Note: the PDK is modified. The flow below ran on ASAP7 with modified .lib files, in which the cells' delays, pin capacitances and power were randomly rescaled. The results are therefore not those of the original ASAP7. The other PDK files (.lef, .gds, wire RC) are unchanged.

File: src/rtl/mx_xmit_if.sv
// mx_xmit_if: byte-offer handshake plus Manchester line outputs for mx_xmit.
// The master drives data/valid; the transmitter (slave) drives rdy, txd and txen.
interface mx_xmit_if;
   logic [7:0] data;
   logic       valid;
   logic       rdy;
   logic       txd;
   logic       txen;

   modport master (output data, valid, input rdy, txd, txen);
   modport slave  (input data, valid, output rdy, txd, txen);
endinterface

File: src/rtl/mx_xmit.sv
// mx_xmit: Manchester framer (preamble, SFD 0xD0, LSB-first data, 2-bit EOF); txen starts one clk after accept.
// Define MX_XMIT_LONG_PREAMBLE_EN for a 32-bit preamble; rdy=0 while the holding register is full or in EOF.
module mx_xmit #(
   parameter int CLK_FREQ = 100_000_000,
   parameter int BIT_RATE = 50000
) (
   input  logic     clk,
   input  logic     rst,
   mx_xmit_if.slave bus
);
   localparam int HALF = CLK_FREQ / (2 * BIT_RATE);
   localparam int CW   = (HALF < 2) ? 1 : $clog2(HALF);
`ifdef MX_XMIT_LONG_PREAMBLE_EN
   localparam int PRE_BITS = 32;
`else
   localparam int PRE_BITS = 16;
`endif
   localparam int BW = $clog2(PRE_BITS);
   localparam logic [CW-1:0] HALF_LAST = CW'(HALF - 1);
   localparam logic [BW-1:0] PRE_LAST  = BW'(PRE_BITS - 1);
   localparam logic [BW-1:0] BYTE_LAST = BW'(7);
   localparam logic [BW-1:0] EOF_LAST  = BW'(3);
   localparam logic [7:0]    SFD_BYTE  = 8'hD0;

   generate
      if (HALF < 2) begin : g_half_chk
         $error("mx_xmit: CLK_FREQ/(2*BIT_RATE) must be at least 2");
      end
   endgenerate

   typedef enum logic [2:0] {IDLE, PREAMBLE, SFD, DATA, EOF} state_t;

   state_t        state_q;
   logic [CW-1:0] half_q;
   logic          sec_q;
   logic [BW-1:0] bit_q;
   logic [7:0]    hold_q;
   logic [7:0]    shift_q;
   logic          full_q;
   logic          txd_q;
   logic          txen_q;

   logic          accept;
   logic          half_end;
   logic          bit_end;
   logic [BW-1:0] bit_inc_d;
   logic [2:0]    sfd_idx_d;
   logic          cur_bit_d;

   assign bus.rdy   = !full_q && (state_q != EOF);
   assign bus.txd   = txd_q;
   assign bus.txen  = txen_q;
   assign accept    = bus.valid && bus.rdy;
   assign half_end  = (half_q == HALF_LAST);
   assign bit_end   = half_end && sec_q;
   assign bit_inc_d = bit_q + 1'b1;
   assign sfd_idx_d = bit_inc_d[2:0];

   always_comb begin
      cur_bit_d = 1'b1;
      case (state_q)
         PREAMBLE: cur_bit_d = ~bit_q[0];
         SFD:      cur_bit_d = SFD_BYTE[bit_q[2:0]];
         DATA:     cur_bit_d = shift_q[0];
         default:  cur_bit_d = 1'b1;
      endcase
   end

   // txd_q is loaded with the value of the half-bit that begins on this edge.
   always_ff @(posedge clk or posedge rst) begin
      if (rst) begin
         state_q <= IDLE;
         half_q  <= '0;
         sec_q   <= 1'b0;
         bit_q   <= '0;
         hold_q  <= '0;
         shift_q <= '0;
         full_q  <= 1'b0;
         txd_q   <= 1'b1;
         txen_q  <= 1'b0;
      end else begin
         if (accept) begin
            hold_q <= bus.data;
            full_q <= 1'b1;
         end
         if (state_q != IDLE) begin
            half_q <= half_end ? '0 : half_q + 1'b1;
         end
         case (state_q)
            IDLE: begin
               txd_q  <= 1'b1;
               txen_q <= 1'b0;
               if (full_q) begin
                  state_q <= PREAMBLE;
                  sec_q   <= 1'b0;
                  bit_q   <= '0;
                  txen_q  <= 1'b1;
                  txd_q   <= 1'b1;
               end
            end
            PREAMBLE, SFD, DATA: begin
               if (half_end && !sec_q) begin
                  sec_q <= 1'b1;
                  txd_q <= ~cur_bit_d;
               end else if (bit_end) begin
                  sec_q <= 1'b0;
                  bit_q <= bit_inc_d;
                  case (state_q)
                     PREAMBLE: begin
                        if (bit_q == PRE_LAST) begin
                           state_q <= SFD;
                           bit_q   <= '0;
                           txd_q   <= SFD_BYTE[0];
                        end else begin
                           txd_q <= bit_q[0];
                        end
                     end
                     SFD: begin
                        if (bit_q == BYTE_LAST) begin
                           state_q <= DATA;
                           bit_q   <= '0;
                           shift_q <= hold_q;
                           full_q  <= 1'b0;
                           txd_q   <= hold_q[0];
                        end else begin
                           txd_q <= SFD_BYTE[sfd_idx_d];
                        end
                     end
                     default: begin
                        if (bit_q == BYTE_LAST) begin
                           bit_q <= '0;
                           // A byte offered exactly on the boundary bypasses the holding register.
                           if (full_q) begin
                              shift_q <= hold_q;
                              full_q  <= 1'b0;
                              txd_q   <= hold_q[0];
                           end else if (accept) begin
                              shift_q <= bus.data;
                              full_q  <= 1'b0;
                              txd_q   <= bus.data[0];
                           end else begin
                              state_q <= EOF;
                              txd_q   <= 1'b1;
                           end
                        end else begin
                           shift_q <= {1'b0, shift_q[7:1]};
                           txd_q   <= shift_q[1];
                        end
                     end
                  endcase
               end
            end
            EOF: begin
               txd_q <= 1'b1;
               if (half_end) begin
                  if (bit_q == EOF_LAST) begin
                     state_q <= IDLE;
                     bit_q   <= '0;
                     txen_q  <= 1'b0;
                  end else begin
                     bit_q <= bit_inc_d;
                  end
               end
            end
            default: state_q <= IDLE;
         endcase
      end
   end
endmodule

File: src/flat_wrapper.sv
// flat-port wrapper written by rule: the top's interface ports become plain ports
module mx_xmit_flat 
#(
   parameter int CLK_FREQ = 100_000_000,
   parameter int BIT_RATE = 50000
)
  (clk, rst, bus_data, bus_valid, bus_rdy, bus_txd, bus_txen);
  mx_xmit_if bus_i ();
  input  logic clk;
  input  logic rst;
  input wire logic [$bits(bus_i.data)-1:0] bus_data;
  input wire logic [$bits(bus_i.valid)-1:0] bus_valid;
  output wire logic [$bits(bus_i.rdy)-1:0] bus_rdy;
  output wire logic [$bits(bus_i.txd)-1:0] bus_txd;
  output wire logic [$bits(bus_i.txen)-1:0] bus_txen;
  assign bus_i.data = bus_data;
  assign bus_i.valid = bus_valid;
  assign bus_rdy = bus_i.rdy;
  assign bus_txd = bus_i.txd;
  assign bus_txen = bus_i.txen;
  mx_xmit #(.CLK_FREQ(CLK_FREQ), .BIT_RATE(BIT_RATE)) u_core (.clk(clk), .rst(rst), .bus(bus_i));
endmodule
File: config.mk
export PLATFORM = asap7
export DESIGN_NAME = mx_xmit_flat
export DESIGN_NICKNAME = d
export VERILOG_FILES = /design/src/rtl/mx_xmit_if.sv /design/src/rtl/mx_xmit.sv /design/src/flat_wrapper.sv
export SDC_FILE = /design/constraint.sdc
export NUM_CORES = 1
export LEC_CHECK = 0
export ABC_CLOCK_PERIOD_IN_PS = 290
export BC_NLDM_LIB_FILES = /design/modified/asap7sc7p5t_AO_RVT_FF_nldm_211120.lib /design/modified/asap7sc7p5t_INVBUF_RVT_FF_nldm_220122.lib /design/modified/asap7sc7p5t_OA_RVT_FF_nldm_211120.lib /design/modified/asap7sc7p5t_SIMPLE_RVT_FF_nldm_211120.lib /design/modified/asap7sc7p5t_SEQ_RVT_FF_nldm_220123.lib
export BUFFER_PORTS_ARGS = -buffer_cell BUFx2_ASAP7_75t_R
export CAP_MARGIN = 10
export CELL_PAD_IN_SITES_DETAIL_PLACEMENT = 0
export CELL_PAD_IN_SITES_GLOBAL_PLACEMENT = 2
export CORE_MARGIN = 2
export CORE_UTILIZATION = 40
export CORNER = BC
export CTS_CLUSTER_DIAMETER = 15
export DETAILED_ROUTE_END_ITERATION = 8
export GPL_ROUTABILITY_DRIVEN = 0
export PLACE_DENSITY = 0.74
export SLEW_MARGIN = 20
export SYNTH_ARGS = -nofsm -noshare
export SYNTH_HDL_FRONTEND = slang
export SYNTH_SLANG_ARGS = --single-unit
File: constraint.sdc
# times in ps, capacitances in fF
create_clock -name clk -period 290 [get_ports clk]
set_clock_uncertainty 20 [all_clocks]
set_input_delay 58 -clock clk [delete_from_list [all_inputs] [get_ports clk]]
set_output_delay 58 -clock clk [all_outputs]
set_load 5 [all_outputs]
File: asap7_excerpts/config.mk
# Some lines of asap7/config.mk
# A value set with ?= is a default, which the design's own settings replace.
export DONT_USE_CELLS          = *x1p*_ASAP7* *xp*_ASAP7*
export DONT_USE_CELLS          += SDF* ICG*
export IO_PLACER_H             ?= M4
export IO_PLACER_V             ?= M5
export PLACE_DENSITY ?= 0.60
export MIN_ROUTING_LAYER       ?= M2
export MIN_CLK_ROUTING_LAYER   ?= M4
export MAX_ROUTING_LAYER       ?= M7
File: asap7_excerpts/tech.lef
# Some lines of asap7/lef/asap7_tech_1x_201209.lef
LAYER M2
  TYPE ROUTING ;
  DIRECTION HORIZONTAL ;
  WIDTH 0.018 ;
  PITCH 0.045 0.036 ;
END M2
LAYER M3
  TYPE ROUTING ;
  DIRECTION VERTICAL ;
  PITCH 0.036 ;
  WIDTH 0.018 ;
END M3
LAYER M4
  TYPE ROUTING ;
  DIRECTION HORIZONTAL ;
  PITCH 0.048 ;
  WIDTH 0.024 ;
END M4
LAYER M5
  TYPE ROUTING ;
  DIRECTION VERTICAL ;
  PITCH 0.048 ;
  WIDTH 0.024 ;
END M5
LAYER M6
  TYPE ROUTING ;
  DIRECTION HORIZONTAL ;
  PITCH 0.064 ;
  WIDTH 0.032 ;
END M6
LAYER M7
  TYPE ROUTING ;
  DIRECTION VERTICAL ;
  PITCH 0.064 ;
  WIDTH 0.032 ;
  TYPE ROUTING ;
  DIRECTION VERTICAL ;
END M7
# Some lines of asap7/lef/asap7sc7p5t_28_R_1x_220121a.lef
SITE asap7sc7p5t
  CLASS CORE ;
  SIZE 0.054 BY 0.270 ;
END asap7sc7p5t
File: asap7_excerpts/setRC.tcl
# Some lines of asap7/setRC.tcl
# kohm/um and fF/um, for estimates until the routed wires are extracted.
set_layer_rc -layer M2 -resistance 4.62311E-02 -capacitance 1.84542E-01
set_layer_rc -layer M3 -resistance 3.63251E-02 -capacitance 1.53955E-01
set_layer_rc -layer M4 -resistance 2.03083E-02 -capacitance 1.89434E-01
set_layer_rc -layer M5 -resistance 1.93005E-02 -capacitance 1.71593E-01
set_layer_rc -layer M6 -resistance 1.18619E-02 -capacitance 1.76146E-01
set_layer_rc -layer M7 -resistance 1.25311E-02 -capacitance 1.47030E-01
set_wire_rc -signal -resistance 3.23151E-02 -capacitance 1.73323E-01
set_wire_rc -clock -resistance 5.13971E-02 -capacitance 1.44549E-01
File: asap7_excerpts/modified/cells.lib
/* modified .lib (not the original values) */
/* Excerpt of the modified library that the flow read. It holds, for a selection of cell families,
   the type with the most total area after synthesis of the first run. Some cells of the worst setup
   path after layout of the first run are included. Some of that path's arcs have their delay table,
   with only the index points near the path's slews and loads. Of an arc's conditions, only those
   that set its delay on the path are kept. Further tables are examples, with their first few index
   points only. Units and nominal conditions, the same in each file, are given once. Other cells,
   attributes and tables are omitted. */
/* /design/modified/asap7sc7p5t_AO_RVT_FF_nldm_211120.lib (modified) */
library (asap7sc7p5t_AO_RVT_FF_nldm_211120) {
  delay_model : table_lookup;
  capacitive_load_unit (1,ff);
  leakage_power_unit : "1pW";
  time_unit : "1ps";
  voltage_unit : "1V";
  input_threshold_pct_fall : 50;
  input_threshold_pct_rise : 50;
  nom_voltage : 0.77;
  output_threshold_pct_fall : 50;
  output_threshold_pct_rise : 50;
  slew_lower_threshold_pct_fall : 10;
  slew_lower_threshold_pct_rise : 10;
  slew_upper_threshold_pct_fall : 90;
  slew_upper_threshold_pct_rise : 90;
  lu_table_template (delay_template_7x7_x1) {
    variable_1 : input_net_transition;
    variable_2 : total_output_net_capacitance;
  }
  cell (AOI21x1_ASAP7_75t_R) {
    area : 0.11664;
    leakage_power () {
      value : 35.5487;
    }
    pin (Y) {
      direction : output;
      function : "(!A1 * !B) + (!A2 * !B)";
      max_capacitance : 23.04;
      timing () {
        related_pin : "B";
        timing_sense : negative_unate;
        timing_type : combinational;
        when : "(A1 * !A2)";
        cell_rise (delay_template_7x7_x1) {
          index_1 ("5, 10");
          index_2 ("0.36, 0.72");
          values ( \
            "5.06832, 5.83217", \
            "6.19852, 6.96433" \
          );
        }
      }
    }
    pin (A1) {
      direction : input;
      capacitance : 1.28938;
    }
    pin (A2) {
      direction : input;
      capacitance : 1.13336;
    }
    pin (B) {
      direction : input;
      capacitance : 1.29128;
    }
  }
}
/* /design/modified/asap7sc7p5t_INVBUF_RVT_FF_nldm_220122.lib (modified) */
library (asap7sc7p5t_INVBUF_RVT_FF_nldm_211120) {
  lu_table_template (delay_template_7x7_x1) {
    variable_1 : input_net_transition;
    variable_2 : total_output_net_capacitance;
  }
  cell (BUFx2_ASAP7_75t_R) {
    area : 0.0729;
    leakage_power () {
      value : 40.0102;
    }
    pin (Y) {
      direction : output;
      function : "A";
      max_capacitance : 92.16;
    }
    pin (A) {
      direction : input;
      capacitance : 0.611665;
    }
  }
  cell (BUFx3_ASAP7_75t_R) {
    area : 0.08748;
    pin (Y) {
      direction : output;
      function : "A";
      max_capacitance : 92.16;
      timing () {
        related_pin : "A";
        timing_sense : positive_unate;
        timing_type : combinational;
        cell_fall (delay_template_7x7_x1) {
          index_1 ("10, 20");
          index_2 ("2.88, 5.76, 11.52");
          values ( \
            "13.5527, 15.9372, 20.1608", \
            "16.2635, 18.6525, 22.8874" \
          );
        }
      }
    }
    pin (A) {
      direction : input;
      capacitance : 0.735124;
    }
  }
  cell (INVx1_ASAP7_75t_R) {
    area : 0.04374;
    leakage_power () {
      value : 22.5052;
    }
    pin (Y) {
      direction : output;
      function : "!A";
      max_capacitance : 46.08;
      timing () {
        related_pin : "A";
        timing_sense : negative_unate;
        timing_type : combinational;
        cell_rise (delay_template_7x7_x1) {
          index_1 ("5, 10");
          index_2 ("0.72, 1.44");
          values ( \
            "4.94214, 6.82132", \
            "6.34855, 8.42151" \
          );
        }
      }
    }
    pin (A) {
      direction : input;
      capacitance : 0.711065;
    }
  }
}
/* /design/modified/asap7sc7p5t_OA_RVT_FF_nldm_211120.lib (modified) */
library (asap7sc7p5t_OA_RVT_FF_nldm_211120) {
  lu_table_template (delay_template_7x7_x1) {
    variable_1 : input_net_transition;
    variable_2 : total_output_net_capacitance;
  }
  power_lut_template (power_template_7x7_x1) {
    variable_1 : input_transition_time;
    variable_2 : total_output_net_capacitance;
  }
  cell (OA21x2_ASAP7_75t_R) {
    area : 0.10206;
    leakage_power () {
      value : 63.9322;
    }
    pin (Y) {
      direction : output;
      function : "(A1 * B) + (A2 * B)";
      max_capacitance : 92.16;
      internal_power () {
        related_pin : "B";
        when : "(!A1 * A2)";
        rise_power (power_template_7x7_x1) {
          index_1 ("5, 10, 20");
          index_2 ("1.44, 2.88, 5.76");
          values ( \
            "0.148137, 0.154992, 0.162632", \
            "0.144112, 0.150512, 0.158558", \
            "0.140867, 0.145447, 0.148268" \
          );
        }
      }
    }
    pin (A1) {
      direction : input;
      capacitance : 0.630724;
    }
    pin (A2) {
      direction : input;
      capacitance : 0.66146;
    }
    pin (B) {
      direction : input;
      capacitance : 0.649047;
    }
  }
  cell (OA31x2_ASAP7_75t_R) {
    area : 0.2187;
    pin (Y) {
      direction : output;
      function : "(A1 * B1) + (A2 * B1) + (A3 * B1)";
      max_capacitance : 92.16;
      timing () {
        related_pin : "A3";
        timing_sense : positive_unate;
        timing_type : combinational;
        cell_fall (delay_template_7x7_x1) {
          index_1 ("10, 20, 40");
          index_2 ("1.44, 2.88");
          values ( \
            "14.0912, 16.085", \
            "16.2596, 18.2456", \
            "19.2888, 21.34" \
          );
        }
      }
    }
    pin (A1) {
      direction : input;
      capacitance : 0.996396;
    }
    pin (A2) {
      direction : input;
      capacitance : 1.00079;
    }
    pin (A3) {
      direction : input;
      capacitance : 1.18186;
    }
    pin (B1) {
      direction : input;
      capacitance : 0.567287;
    }
  }
}
/* /design/modified/asap7sc7p5t_SIMPLE_RVT_FF_nldm_211120.lib (modified) */
library (asap7sc7p5t_SIMPLE_RVT_FF_nldm_250407) {
  lu_table_template (delay_template_7x7) {
    variable_1 : input_net_transition;
    variable_2 : total_output_net_capacitance;
  }
  power_lut_template (power_template_7x7) {
    variable_1 : input_transition_time;
    variable_2 : total_output_net_capacitance;
  }
  cell (AND3x1_ASAP7_75t_R) {
    area : 0.08748;
    cell_leakage_power : 38.0446;
    leakage_power () {
      value : 38.0446;
    }
    pin (Y) {
      direction : output;
      function : "(A * B * C)";
      max_capacitance : 46.08;
      timing () {
        related_pin : "A";
        timing_sense : positive_unate;
        timing_type : combinational;
        cell_rise (delay_template_7x7) {
          index_1 ("5, 10, 20");
          index_2 ("0.72, 1.44, 2.88");
          values ( \
            "13.3086, 15.4715, 19.1649", \
            "14.3695, 16.5205, 20.2082", \
            "16.4727, 18.6349, 22.3342" \
          );
        }
      }
    }
    pin (A) {
      direction : input;
      capacitance : 0.653322;
    }
    pin (B) {
      direction : input;
      capacitance : 0.612447;
    }
    pin (C) {
      direction : input;
      capacitance : 0.645417;
    }
  }
  cell (NAND2x1_ASAP7_75t_R) {
    area : 0.08748;
    cell_leakage_power : 37.9719;
    leakage_power () {
      value : 37.9719;
    }
    pin (Y) {
      direction : output;
      function : "(!A) + (!B)";
      max_capacitance : 46.08;
      timing () {
        related_pin : "A";
        timing_sense : negative_unate;
        timing_type : combinational;
        cell_rise (delay_template_7x7) {
          index_1 ("5, 10, 20");
          index_2 ("0.72, 1.44");
          values ( \
            "7.59984, 9.56206", \
            "9.2061, 11.18", \
            "12.0484, 14.3971" \
          );
        }
      }
      internal_power () {
        related_pin : "B";
        rise_power (power_template_7x7) {
          index_1 ("5, 10");
          index_2 ("0.72, 1.44, 2.88");
          values ( \
            "0.160575, 0.17556, 0.189272", \
            "0.146454, 0.159455, 0.174578" \
          );
        }
      }
    }
    pin (A) {
      direction : input;
      capacitance : 0.917133;
    }
    pin (B) {
      direction : input;
      capacitance : 0.918467;
    }
  }
  cell (NOR3x1_ASAP7_75t_R) {
    area : 0.16038;
    cell_leakage_power : 24.2433;
    leakage_power () {
      value : 24.2433;
    }
    pin (Y) {
      direction : output;
      function : "(!A * !B * !C)";
      max_capacitance : 46.08;
      timing () {
        related_pin : "A";
        timing_sense : negative_unate;
        timing_type : combinational;
        cell_rise (delay_template_7x7) {
          index_1 ("5, 10, 20");
          index_2 ("0.72, 1.44, 2.88");
          values ( \
            "5.69772, 7.45075, 10.8209", \
            "6.85491, 8.63144, 12.011", \
            "8.31692, 10.6555, 14.5311" \
          );
        }
      }
    }
    pin (A) {
      direction : input;
      capacitance : 1.07642;
    }
    pin (B) {
      direction : input;
      capacitance : 1.04737;
    }
    pin (C) {
      direction : input;
      capacitance : 1.0179;
    }
  }
  cell (OR3x1_ASAP7_75t_R) {
    area : 0.08748;
    cell_leakage_power : 51.6928;
    leakage_power () {
      value : 51.6928;
    }
    pin (Y) {
      direction : output;
      function : "(A) + (B) + (C)";
      max_capacitance : 46.08;
    }
    pin (A) {
      direction : input;
      capacitance : 0.581789;
    }
    pin (B) {
      direction : input;
      capacitance : 0.545736;
    }
    pin (C) {
      direction : input;
      capacitance : 0.575179;
    }
  }
  cell (OR4x1_ASAP7_75t_R) {
    area : 0.10206;
    pin (Y) {
      direction : output;
      function : "(A) + (B) + (C) + (D)";
      max_capacitance : 46.08;
      timing () {
        related_pin : "A";
        timing_sense : positive_unate;
        timing_type : combinational;
        cell_fall (delay_template_7x7) {
          index_1 ("10, 20, 40");
          index_2 ("0.72, 1.44, 2.88");
          values ( \
            "25.024, 28.1907, 33.3593", \
            "27.9992, 31.1505, 36.3138", \
            "33.3643, 36.6267, 41.8828" \
          );
        }
      }
    }
    pin (A) {
      direction : input;
      capacitance : 0.584668;
    }
    pin (B) {
      direction : input;
      capacitance : 0.546144;
    }
    pin (C) {
      direction : input;
      capacitance : 0.544977;
    }
    pin (D) {
      direction : input;
      capacitance : 0.561094;
    }
  }
  cell (OR5x1_ASAP7_75t_R) {
    area : 0.11664;
    pin (Y) {
      direction : output;
      function : "(A) + (B) + (C) + (D) + (E)";
      max_capacitance : 46.08;
      timing () {
        related_pin : "D";
        timing_sense : positive_unate;
        timing_type : combinational;
        cell_fall (delay_template_7x7) {
          index_1 ("40, 80, 160");
          index_2 ("0.72, 1.44");
          values ( \
            "40.0313, 43.5572", \
            "44.2292, 47.8644", \
            "51.0069, 54.8182" \
          );
        }
      }
    }
    pin (A) {
      direction : input;
      capacitance : 0.504933;
    }
    pin (B) {
      direction : input;
      capacitance : 0.465005;
    }
    pin (C) {
      direction : input;
      capacitance : 0.463222;
    }
    pin (D) {
      direction : input;
      capacitance : 0.463583;
    }
    pin (E) {
      direction : input;
      capacitance : 0.499868;
    }
  }
  cell (TIEHIx1_ASAP7_75t_R) {
    area : 0.04374;
    cell_leakage_power : 0.380532;
    leakage_power () {
      value : 0.380532;
    }
    pin (H) {
      direction : output;
      function : "1";
    }
  }
  cell (XNOR2x2_ASAP7_75t_R) {
    area : 0.16038;
    cell_leakage_power : 57.1151;
    leakage_power () {
      value : 57.1151;
    }
    pin (Y) {
      direction : output;
      function : "(A * B) + (!A * !B)";
      max_capacitance : 92.16;
      timing () {
        related_pin : "A";
        timing_sense : non_unate;
        timing_type : combinational;
        cell_rise (delay_template_7x7) {
          index_1 ("5, 10, 20");
          index_2 ("1.44, 2.88");
          values ( \
            "19.6985, 21.8526", \
            "20.7962, 22.9553", \
            "22.7173, 24.8737" \
          );
        }
      }
    }
    pin (A) {
      direction : input;
      capacitance : 0.898259;
    }
    pin (B) {
      direction : input;
      capacitance : 0.841902;
    }
  }
}
/* /design/modified/asap7sc7p5t_SEQ_RVT_FF_nldm_220123.lib (modified) */
library (asap7sc7p5t_SEQ_RVT_FF_nldm_220123) {
  lu_table_template (delay_template_7x7) {
    variable_1 : input_net_transition;
    variable_2 : total_output_net_capacitance;
  }
  power_lut_template (passive_power_template_7x1) {
    variable_1 : input_transition_time;
  }
  cell (DFFASRHQNx1_ASAP7_75t_R) {
    area : 0.37908;
    leakage_power () {
      value : 144.91;
    }
    pin (QN) {
      direction : output;
      function : "IQN";
      max_capacitance : 46.08;
      timing () {
        related_pin : "CLK";
        timing_sense : non_unate;
        timing_type : rising_edge;
        cell_fall (delay_template_7x7) {
          index_1 ("20, 40");
          index_2 ("2.88, 5.76");
          values ( \
            "53.1431, 63.1592", \
            "57.4462, 67.4704" \
          );
        }
      }
    }
    pin (CLK) {
      direction : input;
      capacitance : 0.392459;
      internal_power () {
        when : "(!D * !RESETN * !SETN * !QN)";
        rise_power (passive_power_template_7x1) {
          index_1 ("5, 10, 20");
          values ( \
            "0.30105, 0.296694, 0.292475" \
          );
        }
      }
    }
    pin (D) {
      direction : input;
      capacitance : 0.486275;
    }
    pin (RESETN) {
      direction : input;
      capacitance : 0.626269;
    }
    pin (SETN) {
      direction : input;
      capacitance : 0.908279;
    }
    ff (IQN,IQNN) {
      clear : "!SETN";
      clocked_on : "CLK";
      next_state : "!D";
      preset : "!RESETN";
    }
  }
}
(results with the modified .lib)
======== The excerpt's cells in the synthesized netlist of the first run ========
instances and area
  cell type         number  total area (sq um)
  DFFASRHQNx1       37      14.026
  OA21x2            21      2.143
  OA31x2            9       1.968
  NAND2x1           18      1.575
  OR3x1             14      1.225
  AOI21x1           10      1.166
  INVx1             22      0.962
  AND3x1            10      0.875
  BUFx2             12      0.875
  OR4x1             7       0.714
  NOR3x1            4       0.642
  OR5x1             5       0.583
  XNOR2x2           2       0.321
  BUFx3             3       0.262
  TIEHIx1           1       0.044
  other types (21)  73      8.500
  total             248     35.881

======== Worst setup path after layout of the first run, arc by arc ========
With extracted wires. A load is pins plus wire; the timer also models wire resistance, so a delay can differ from the table's value at that load.
launch
  path type ............................... reg-to-reg
  clock arrival at the launching flip-flop .. 32.8 ps
arcs
  cell type    pins     edges       wire delay to the input (ps)  input transition (ps)  fanout  output load (fF)  cell delay (ps)
  DFFASRHQNx1  CLK->QN  rise->fall  0.0                           20.2                   5       3.57              55.5
  OR4x1        A->Y     fall->fall  0.3                           32.3                   3       2.73              38.9
  OR3x1        C->Y     fall->fall  0.5                           23.0                   9       6.97              43.1
  OR5x1        D->Y     fall->fall  0.8                           45.4                   1       0.81              41.0
  BUFx3        A->Y     fall->fall  0.1                           13.7                   9       11.22             20.0
  OA31x2       A3->Y    fall->fall  2.2                           21.7                   1       1.34              16.3
  AOI21x1      B->Y     fall->rise  0.1                           7.5                    1       0.58              6.1
at the end point
  arrival time ............................ 257.7 ps
  required time ........................... 289.3 ps
  path slack .............................. 31.6 ps

(results with the modified .lib)
==> flow_summary.ini, run 1 <==
[run_status]
run_status = completed

[timing]
final.period_utilization = 0.891
period_needed_ps = 258
maxSlewHeadroom = 0.626
worstMarginPinSlew_ps = 120
grt_setup_unrepaired = no
fin_setup_tns_ps = 0
post_route_worst_setup_slack_ps = 31.6
clock.fmax_mhz = 3870
setup_viol_count_final = 0
final-hold-violation-count = 0
final-max-slew-violation-count = 0

[placement]
post-place-cells = 354
total_placed_instance_area_um2 = 39.5
numPortBuffers = 13
dpl.hpwl_um = 516
placement.setup.worst_slack_ps = 38.2

[route]
drtPass1Iterations = 4
post_drt_wl_per_cell_um = 1.93
avgViaCountPerCell = 6.81
routed_wl_um = 697
detail-route-antenna-nets = 0
route.detailed.drc = 0
dr.first_iter.drc_count = 58
route.vias.total = 2464

[grt]
grt_pass1_wl_um = 1160
grt_pass1_vias = 2309
grtUsageTotal = 0.0486
grt-ovfl-total = 0
grt_max_degree = 23

[synthesis]
synthCells = 248
yosysSeqAreaShare = 0.391
ys_seq_elements = 37
netlist_area_um2 = 35.9
synth.distinct_cells = 36
synth_ff_type = DFFASRHQNx1_ASAP7_75t_R
async_flop_share = 1.00
avgSynthCellArea_um2 = 0.145
yosysWarnings = 1

[floorplan]
row_count = 34
die-area_um2 = 181
design.portCount = 14
core_area_um2 = 86.3
die_w_um = 13.5
floorplan.initialDensity = 0.416
fp.dieH_um = 13.5

[final_layout]
final_cell_area_um2 = 40.3
final_core_utilization = 0.468
final_non_filler_cells = 362
drive_above_1_share = 0.310
n_fill_cell = 480
insertedDiodeCount = 0
layout.nets = 304
area.growth.synth_to_final_pct = 12.4

[worst_setup_path]
path_delay_family = simple AND/OR/NAND/NOR gates
reg2reg_from = u_core.half_q[5]
slowest_delay_ps = 55
setup.worst_path.start = u_core.half_q[5]
worst-path-buf-inv = 1
setup.worst_path.end_class = flop
crit_path_max_fanout = 9
setup.worst_path.start_class = flop
cp_class = reg2reg
critical-path-slowest-cell = DFFASRHQNx1_ASAP7_75t_R
critical_path.cell_chain = OR4x1, OR3x1, OR5x1, BUFx3, OA31x2, AOI21x1
worst_ep_arrival_time_ps = 258
required_ps = 289

[power]
switching_share = 0.274
irDropWorstVdd_mv = 1.71
total_leakage_power_nw = 13.1
internal-power_uw = 196
pwr-share-clk = 0.420
power.switching_uw = 74.1
cellPowerDensity_nw_per_um2 = 6710
power_frac_seq = 0.503
comb_power_share = 0.077

[cts]
post-cts-setup-buffer-count = 0
clkSinkCount = 37
numCtsBuffers = 5
postCtsResizedCells = 0
cts.clk_slew.worst_paths_ps = 20
clock-root-buffer = BUFx2_ASAP7_75t_R
count_of_hold_buffers_inserted_by_post_cts_repair = 0
clock_latency_ps = 33
cts_max_level = 2
tritoncts_clock_tree = built
cts_buffer_depth = 2

[hold_path]
min_path_type = in2reg
hold_path_startpoint = bus_data[7]

[flow_run]
cap_viol_max_count = 0
==> Yosys cell counts (2+ instances only) <==
master | number | area share
AND2x2_ASAP7_75t_R | 9 | 0.022
OR3x1_ASAP7_75t_R | 14 | 0.034
AOI21x1_ASAP7_75t_R | 10 | 0.033
OR4x1_ASAP7_75t_R | 7 | 0.020
INVx1_ASAP7_75t_R | 22 | 0.027
OA22x2_ASAP7_75t_R | 7 | 0.028
BUFx3_ASAP7_75t_R | 3 | 0.0073
NAND2x1_ASAP7_75t_R | 18 | 0.044
XNOR2x2_ASAP7_75t_R | 2 | 0.0089
NOR3x1_ASAP7_75t_R | 4 | 0.018
AND3x1_ASAP7_75t_R | 10 | 0.024
OA21x2_ASAP7_75t_R | 21 | 0.060
AO21x1_ASAP7_75t_R | 11 | 0.027
NOR2x1_ASAP7_75t_R | 5 | 0.012
OR2x2_ASAP7_75t_R | 6 | 0.015
OAI21x1_ASAP7_75t_R | 8 | 0.026
OA211x2_ASAP7_75t_R | 3 | 0.0098
BUFx2_ASAP7_75t_R | 12 | 0.024
XOR2x2_ASAP7_75t_R | 2 | 0.0089
AO32x1_ASAP7_75t_R | 2 | 0.0065
DFFASRHQNx1_ASAP7_75t_R | 37 | 0.39
OA31x2_ASAP7_75t_R | 9 | 0.055
AND4x1_ASAP7_75t_R | 2 | 0.0057
AOI22x1_ASAP7_75t_R | 8 | 0.033
OR5x1_ASAP7_75t_R | 5 | 0.016
==> power by group through the flow <==
stage	sequential [mW]	combinational [mW]	clock [mW]
after floorplan	0.139	0.0147	0
after global placement	0.140	0.0207	0
after detailed placement	0.140	0.0208	0
after CTS	0.136	0.0209	0.117
after global routing	0.136	0.0225	0.124
final	0.136	0.0209	0.114
==> kinds of logic (layout without fill, tap and decap cells) <==
logic type,after synthesis,count (layout),synth area share
compound gates,84,84,0.299
simple gates,83,83,0.226
buf+inv,39,49,0.0642
flops,37,37,0.391
xor+xnor,4,4,0.0179
other cells,1,37,0.00122
==> worst reg2reg max path, delay by kind of cell, from the launching register on <==
family | cells | stage delay (ps)
AO/OA/AOI/OAI | 2 | 25
buffers and inverters | 1 | 20
flip-flops | 1 | 55
AND/OR/NAND/NOR | 3 | 125
==> metal layers <==
metal,wire [µm],up-vias,global-route usage
M5,11,0,0.0103
M2,300,1424,0.118
M4,38,12,0.0122
M6,0,0,0
M7,0,-,0
M1,-,944,-
M3,347,84,0.0957
==> sequential cells by signal, summed over array words and instances, names as in the netlist <==
signal and count:
u_core.bit_q 4, u_core.bus.txd 1, u_core.bus.txen 1, u_core.full_q 1, u_core.half_q 10, u_core.hold_q 8, u_core.sec_q 1, u_core.shift_q 8
u_core.state_q 3
==> worst paths after layout <==
check / end / slack (ps) / cells past startpoint
min in group asynchronous: u_core.hold_q[1] / 25 / 2
max: u_core.shift_q[0] / 32 / 6
min reg2reg: u_core.half_q[8] / 23 / 1
max reg2reg: u_core.shift_q[0] / 32 / 6
min: u_core.hold_q[7] / 12 / 2
max in group asynchronous: u_core.state_q[1] / 165 / 3
==> cells in the final DEF, fill, tap and decap left out, drive strengths merged <==
cell type / Yosys / final
DFFASRHQN: 37 / 37
TIEHI: 1 / 37
BUF: 16 / 25
INV: 23 / 24
OA21: 21 / 21
NAND2: 18 / 18
OR3: 15 / 15
AO21: 11 / 11
AND3: 10 / 10
AOI21: 10 / 10
AND2: 9 / 9
OA31: 9 / 9
OAI21: 8 / 8
AOI22: 8 / 8
OR4: 7 / 7
OA22: 7 / 7
OR2: 6 / 6
OR5: 5 / 5
NOR2: 5 / 5
NOR3: 5 / 5
OA211: 3 / 3
AND4: 2 / 2
XOR2: 2 / 2
AO32: 2 / 2
XNOR2: 2 / 2
AO221: 1 / 1
OA33: 1 / 1
AO22: 1 / 1
AO33: 1 / 1
NAND3: 1 / 1
AO31: 1 / 1
==> through the flow <==
stage          power (mW)  hold WS [ps]
2_1_floorplan       0.154          20.4
3_3_place_gp        0.161          22.3
4_1_cts             0.274          11.2
6_report            0.270          12.2
5_1_grt             0.282          9.35
3_5_place_dp        0.161          22.7
==> final cells by class <==
cell class / count / area [µm²] / share of cell area
Multi-Input combinational cell: 171 / 19.5 / 0.484
Sequential cell: 37 / 14.0 / 0.348
Tap cell: 68 / 1.98 / 0.0492
Tie cell: 37 / 1.62 / 0.0401
Timing Repair Buffer: 18 / 1.39 / 0.0343
Inverter: 23 / 1.02 / 0.0253
Clock buffer: 7 / 0.714 / 0.0177
Clock inverter: 1 / 0.0729 / 0.00181
(Power assumes the default switching activity.)
==> run 2: changes to the inputs <==
--- a/config.mk
+++ b/config.mk
@@ -9,7 +9,7 @@
 export BC_NLDM_LIB_FILES = /design/modified/asap7sc7p5t_AO_RVT_FF_nldm_211120.lib /design/modified/asap7sc7p5t_INVBUF_RVT_FF_nldm_220122.lib /design/modified/asap7sc7p5t_OA_RVT_FF_nldm_211120.lib /design/modified/asap7sc7p5t_SIMPLE_RVT_FF_nldm_211120.lib /design/modified/asap7sc7p5t_SEQ_RVT_FF_nldm_220123.lib
 export BUFFER_PORTS_ARGS = -buffer_cell BUFx2_ASAP7_75t_R
 export CAP_MARGIN = 10
-export CELL_PAD_IN_SITES_DETAIL_PLACEMENT = 0
+export CELL_PAD_IN_SITES_DETAIL_PLACEMENT = 1
 export CELL_PAD_IN_SITES_GLOBAL_PLACEMENT = 2
 export CORE_MARGIN = 2
 export CORE_UTILIZATION = 40
(results with the modified .lib)
==> run 2 against run 1 <==
Effect of this change: first-iteration DRC count shrank 22%; fmax grew 0.48%; sequential power is essentially flat; largest power group unchanged; sequential share of layout area is the same; cell count is the same; largest cell class unchanged; routed wire length grew 2.9%; utilization is the same; via count shrank 1.9%; worst hold slack lost 0.59 ps.
==> flow_summary.ini, run 2 (synthesis gave the netlist of run 1 again) <==
[flow_run]
cap_viol_max_count = 0

[cts]
count_of_hold_buffers_inserted_by_post_cts_repair = 0
clock_latency_ps = 34
cts_max_level = 2
clock-root-buffer = BUFx2_ASAP7_75t_R
cts.clk_slew.worst_paths_ps = 21
cts_buffer_depth = 2
numCtsBuffers = 5
tritoncts_clock_tree = built
clkSinkCount = 37
postCtsResizedCells = 0
post-cts-setup-buffer-count = 0

[power]
total_leakage_power_nw = 13.1
irDropWorstVdd_mv = 1.96
cellPowerDensity_nw_per_um2 = 6760

[timing]
clock.fmax_mhz = 3890
maxSlewHeadroom = 0.632
period_needed_ps = 257
grt_setup_unrepaired = no
worstMarginPinSlew_ps = 118
setup_viol_count_final = 0
post_route_worst_setup_slack_ps = 32.8
fin_setup_tns_ps = 0
final-hold-violation-count = 0
final-max-slew-violation-count = 0
final.period_utilization = 0.887

[route]
detail-route-antenna-nets = 0
route.detailed.drc = 0
drtPass1Iterations = 2
routed_wl_um = 717
route.vias.total = 2417
post_drt_wl_per_cell_um = 1.98
dr.first_iter.drc_count = 45
avgViaCountPerCell = 6.68

[grt]
grt_max_degree = 23
grt-ovfl-total = 0
grt_pass1_vias = 2359
grtUsageTotal = 0.0505
grt_pass1_wl_um = 1200

[floorplan]
row_count = 34
floorplan.initialDensity = 0.416
die-area_um2 = 181
design.portCount = 14
die_w_um = 13.5
fp.dieH_um = 13.5
core_area_um2 = 86.3

[worst_setup_path]
critical_path.cell_chain = OR4x1, OR3x1, OR5x1, BUFx3, OA31x2, AOI21x1
worst_ep_arrival_time_ps = 257
critical-path-slowest-cell = DFFASRHQNx1_ASAP7_75t_R
required_ps = 290
crit_path_max_fanout = 9
setup.worst_path.start_class = flop
reg2reg_setup_slack_ps = 33
setup.worst_path.start = u_core.half_q[5]
r2r_end = u_core.shift_q[7]
reg2reg_from = u_core.half_q[5]
setup.worst_path.end_class = flop
path_delay_family = simple AND/OR/NAND/NOR gates
worst_reg2reg_path_length_in_cells = 6
cp-endpoint = u_core.shift_q[7]
worst-path-buf-inv = 1
slowest_delay_ps = 55
worst-path-stages = 6
cp_class = reg2reg

[final_layout]
largest_reg_flops = 10
largest_registers = u_core.half_q (10), u_core.hold_q (8), u_core.shift_q (8)
insertedDiodeCount = 0
area.growth.synth_to_final_pct = 12.4
regArea_um2 = 14.0
drive_above_1_share = 0.310
layout.nets = 304
area_taken_by_multi_input_logic_gates_um2 = 19.5
top_register = u_core.half_q
n_fill_cell = 569
most_used_cells_in_the_layout_excluding_fill_and_tap_cells = DFFASRHQNx1_ASAP7_75t_R (37), TIEHIx1_ASAP7_75t_R (37), INVx1_ASAP7_75t_R (22)

[placement]
placement.setup.worst_slack_ps = 39.1
dpl.hpwl_um = 538
numPortBuffers = 13

[run_status]
run_status = completed

[hold_path]
min_path_type = in2reg
[run 2: cell counts in the layout (fill, tap and decap cells not counted)]
No cell type changed its count.
[run 2: area by class of cell]
| class | count | area share |
|---|---|---|
| multi-input cells | 171 | 0.484 |
| repair buffers | 18 | 0.0343 |
| clock inverters | 1 | 0.00181 |
| flip-flops and latches | 37 | 0.348 |
| tie cells | 37 | 0.0401 |
| well taps | 68 | 0.0492 |
| clock buffers | 7 | 0.0177 |
| inverters | 23 | 0.0253 |
[run 2: worst min path at each step]
stage,startpoint,to,slack (ps),depth (start not counted)
after CTS,bus_data[7],u_core.hold_q[7],11,2
after global placement,u_core.half_q[9],u_core.half_q[9],22,1
final,bus_data[7],u_core.hold_q[7],12,2
after global routing,bus_data[6],u_core.hold_q[6],10,2
after floorplan,u_core.half_q[9],u_core.half_q[9],20,1
after detailed placement,u_core.half_q[9],u_core.half_q[9],23,1
[run 2: metrics by stage]
stage           util  hold slack [ps]  instance area [µm²]  power, mW  instances
6_report       0.468             11.6                 40.3      0.273        362
5_1_grt        0.468             9.62                 40.3      0.283        362
4_1_cts        0.468             10.9                 40.3      0.274        362
3_5_place_dp   0.458             22.5                 39.5      0.161        354
3_3_place_gp   0.458             22.3                 39.5      0.161        354
2_1_floorplan      -             20.4                 37.5      0.154        284
[run 2: per-layer routing]
metal | track usage | wire, µm | up-vias
M1 | - | - | 944
M2 | 0.120 | 318 | 1394
M3 | 0.101 | 355 | 66
M4 | 0.0129 | 31 | 13
M5 | 0.0110 | 11 | 0
M6 | 0 | 0 | 0
M7 | 0 | 0 | -
[run 2: power breakdown]
| part | internal, mW | switching [mW] |
|---|---|---|
| logic | 0.00807 | 0.0129 |
| registers | 0.132 | 0.00374 |
| clock network | 0.0561 | 0.0595 |
| total | 0.196 | 0.0762 |
==> run 3: changes to the inputs <==
--- a/config.mk
+++ b/config.mk
@@ -5,7 +5,7 @@
 export SDC_FILE = /design/constraint.sdc
 export NUM_CORES = 1
 export LEC_CHECK = 0
-export ABC_CLOCK_PERIOD_IN_PS = 290
+export ABC_CLOCK_PERIOD_IN_PS = 240
 export BC_NLDM_LIB_FILES = /design/modified/asap7sc7p5t_AO_RVT_FF_nldm_211120.lib /design/modified/asap7sc7p5t_INVBUF_RVT_FF_nldm_220122.lib /design/modified/asap7sc7p5t_OA_RVT_FF_nldm_211120.lib /design/modified/asap7sc7p5t_SIMPLE_RVT_FF_nldm_211120.lib /design/modified/asap7sc7p5t_SEQ_RVT_FF_nldm_220123.lib
 export BUFFER_PORTS_ARGS = -buffer_cell BUFx2_ASAP7_75t_R
 export CAP_MARGIN = 10
@@ -17,6 +17,7 @@
 export CTS_CLUSTER_DIAMETER = 15
 export DETAILED_ROUTE_END_ITERATION = 8
 export GPL_ROUTABILITY_DRIVEN = 0
+export HOLD_SLACK_MARGIN = 12.0
 export PLACE_DENSITY = 0.74
 export SLEW_MARGIN = 20
 export SYNTH_ARGS = -nofsm -noshare
==> constraint.sdc (replaced) <==
# times in ps, capacitances in fF
create_clock -name clk -period 240 [get_ports clk]
set_clock_uncertainty 20 [all_clocks]
set_input_delay 48 -clock clk [delete_from_list [all_inputs] [get_ports clk]]
set_output_delay 48 -clock clk [all_outputs]
set_load 5 [all_outputs]
(results with the modified .lib)
==> run 3 against run 2 <==
Effect of this change: sequential power grew 21%; routed wire length grew 7.1%; utilization up 2.7 points; highest routed layer unchanged; cell count is 8.3% higher; count of clock-buffer cells in the layout decreased by 1; clock power is 7% lower; combinational power up 40%; sequential cell count unchanged.
==> flow_summary.ini, run 3 (synthesis gave the netlist of run 1 again) <==
[run_status]
run_status = completed

[route]
route.vias.total = 2637
post_drt_wl_per_cell_um = 1.96
drtPass1Iterations = 4
avgViaCountPerCell = 6.73
dr.first_iter.drc_count = 57
routed_wl_um = 768
route.detailed.drc = 0
detail-route-antenna-nets = 0

[worst_setup_path]
worst_reg2reg_path_length_in_cells = 6
setup.worst_path.start_class = flop
cp_class = reg2reg
required_ps = 241
worst_ep_arrival_time_ps = 235
crit_path_max_fanout = 9
reg2reg_setup_slack_ps = 6
setup.worst_path.end_class = flop

[floorplan]
die-area_um2 = 181
floorplan.initialDensity = 0.416
core_area_um2 = 86.3
fp.dieH_um = 13.5
die_w_um = 13.5
row_count = 34
design.portCount = 14

[final_layout]
area.growth.synth_to_final_pct = 18.9
layout.nets = 335
most_used_cells_in_the_layout_excluding_fill_and_tap_cells = DFFASRHQNx1_ASAP7_75t_R (37), TIEHIx1_ASAP7_75t_R (37), BUFx2_ASAP7_75t_R (29)
largest_reg_flops = 10
largest_registers = u_core.half_q (10), u_core.hold_q (8), u_core.shift_q (8)
insertedDiodeCount = 0
n_fill_cell = 584
top_register = u_core.half_q
final_core_utilization = 0.494
drive_above_1_share = 0.373

[timing]
fin_setup_tns_ps = 0
clock.fmax_mhz = 4270
maxSlewHeadroom = 0.777
final.period_utilization = 0.977
final-hold-violation-count = 0
grt_setup_unrepaired = no
worstMarginPinSlew_ps = 71.3
final-max-slew-violation-count = 0
setup_viol_count_final = 0
period_needed_ps = 234

[grt]
grt_pass1_wl_um = 1270
grt-ovfl-total = 0
grt_max_degree = 38
grtUsageTotal = 0.0532
grt_pass1_vias = 2529

[power]
total_leakage_power_nw = 14.5
irDropWorstVdd_mv = 1.79
cellPowerDensity_nw_per_um2 = 7080

[cts]
clock_latency_ps = 34
cts_max_level = 2
clkSinkCount = 37
tritoncts_clock_tree = built
numCtsBuffers = 5
cts_buffer_depth = 2
clock-root-buffer = BUFx2_ASAP7_75t_R
postCtsResizedCells = 0
cts.clk_slew.worst_paths_ps = 20

[placement]
dpl.hpwl_um = 581
numPortBuffers = 13

[hold_path]
min_path_type = in2reg
min_delay_path_depth = 3

[flow_run]
cap_viol_max_count = 0
run 3: cell count changes in the layout (fill, tap and decap cells not counted), sizes merged:
cell | previous run | this run
BUF | 25 | 55
run 3: metal layers:
layer | up-vias | share of wire | routed length [µm] | track usage
M6 | 0 | 0 | 0 | 0
M7 | - | 0 | 0 | 0
M3 | 85 | 0.51 | 395 | 0.111
M4 | 11 | 0.044 | 34 | 0.0120
M2 | 1536 | 0.42 | 326 | 0.122
M1 | 1005 | - | - | -
M5 | 0 | 0.014 | 11 | 0.0116
run 3: power by group:
group	leakage (nW)	switching, mW	total, mW	internal, mW
clock	0.179	0.0677	0.108	0.0408
combinational	11.0	0.0168	0.0295	0.0127
sequential	3.29	0.00448	0.164	0.160
run 3: repair_timing:
action / 4_1_cts / 5_1_grt
endpoints found under the hold margin: 13 / 2
setup buffers: 0 / 0
hold buffers: 9 / 2
run 3: path summary, 6_finish.rpt:
check	to	startpoint
min	u_core.hold_q[6]	bus_data[6]
min reg2reg	u_core.half_q[9]	u_core.half_q[9]
max in group asynchronous	u_core.bus.txd	rst
max	u_core.state_q[0]	u_core.half_q[7]
max reg2reg	u_core.state_q[0]	u_core.half_q[7]
min in group asynchronous	u_core.half_q[6]	rst
run 3: cell type report:
type / count / area, µm² / share of cell area
tie cells: 37 / 1.62 / 0.0379
repair buffers: 49 / 3.94 / 0.0923
inverters: 23 / 1.02 / 0.0239
clock inverters: 1 / 0.0729 / 0.00171
well taps: 68 / 1.98 / 0.0465
flip-flops and latches: 37 / 14.0 / 0.329
clock buffers: 6 / 0.481 / 0.0113
multi-input cells: 171 / 19.5 / 0.457
run 3: per-stage QoR:
step | setup WS, ps | cell area, µm² | power (mW) | std cells | hold WS [ps]
after global routing | 1.14 | 42.6 | 0.314 | 392 | 12.2
final | 5.57 | 42.6 | 0.302 | 392 | 14.1
after detailed placement | 9.31 | 41.3 | 0.194 | 374 | 23.4
after floorplan | 3.88 | 37.5 | 0.186 | 284 | 20.4
after global placement | 12.3 | 41.3 | 0.194 | 374 | 23.0
after CTS | 6.10 | 42.5 | 0.304 | 390 | 12.8
run 3: worst max-delay path, stage by stage, from the launching register on:
cell and delay (ps):
DFFASRHQNx1_ASAP7_75t_R 50, OR4x1_ASAP7_75t_R 39, OR3x1_ASAP7_75t_R 28, BUFx3_ASAP7_75t_R 17, OA21x2_ASAP7_75t_R 21, OR5x1_ASAP7_75t_R 41
OAI21x1_ASAP7_75t_R 5
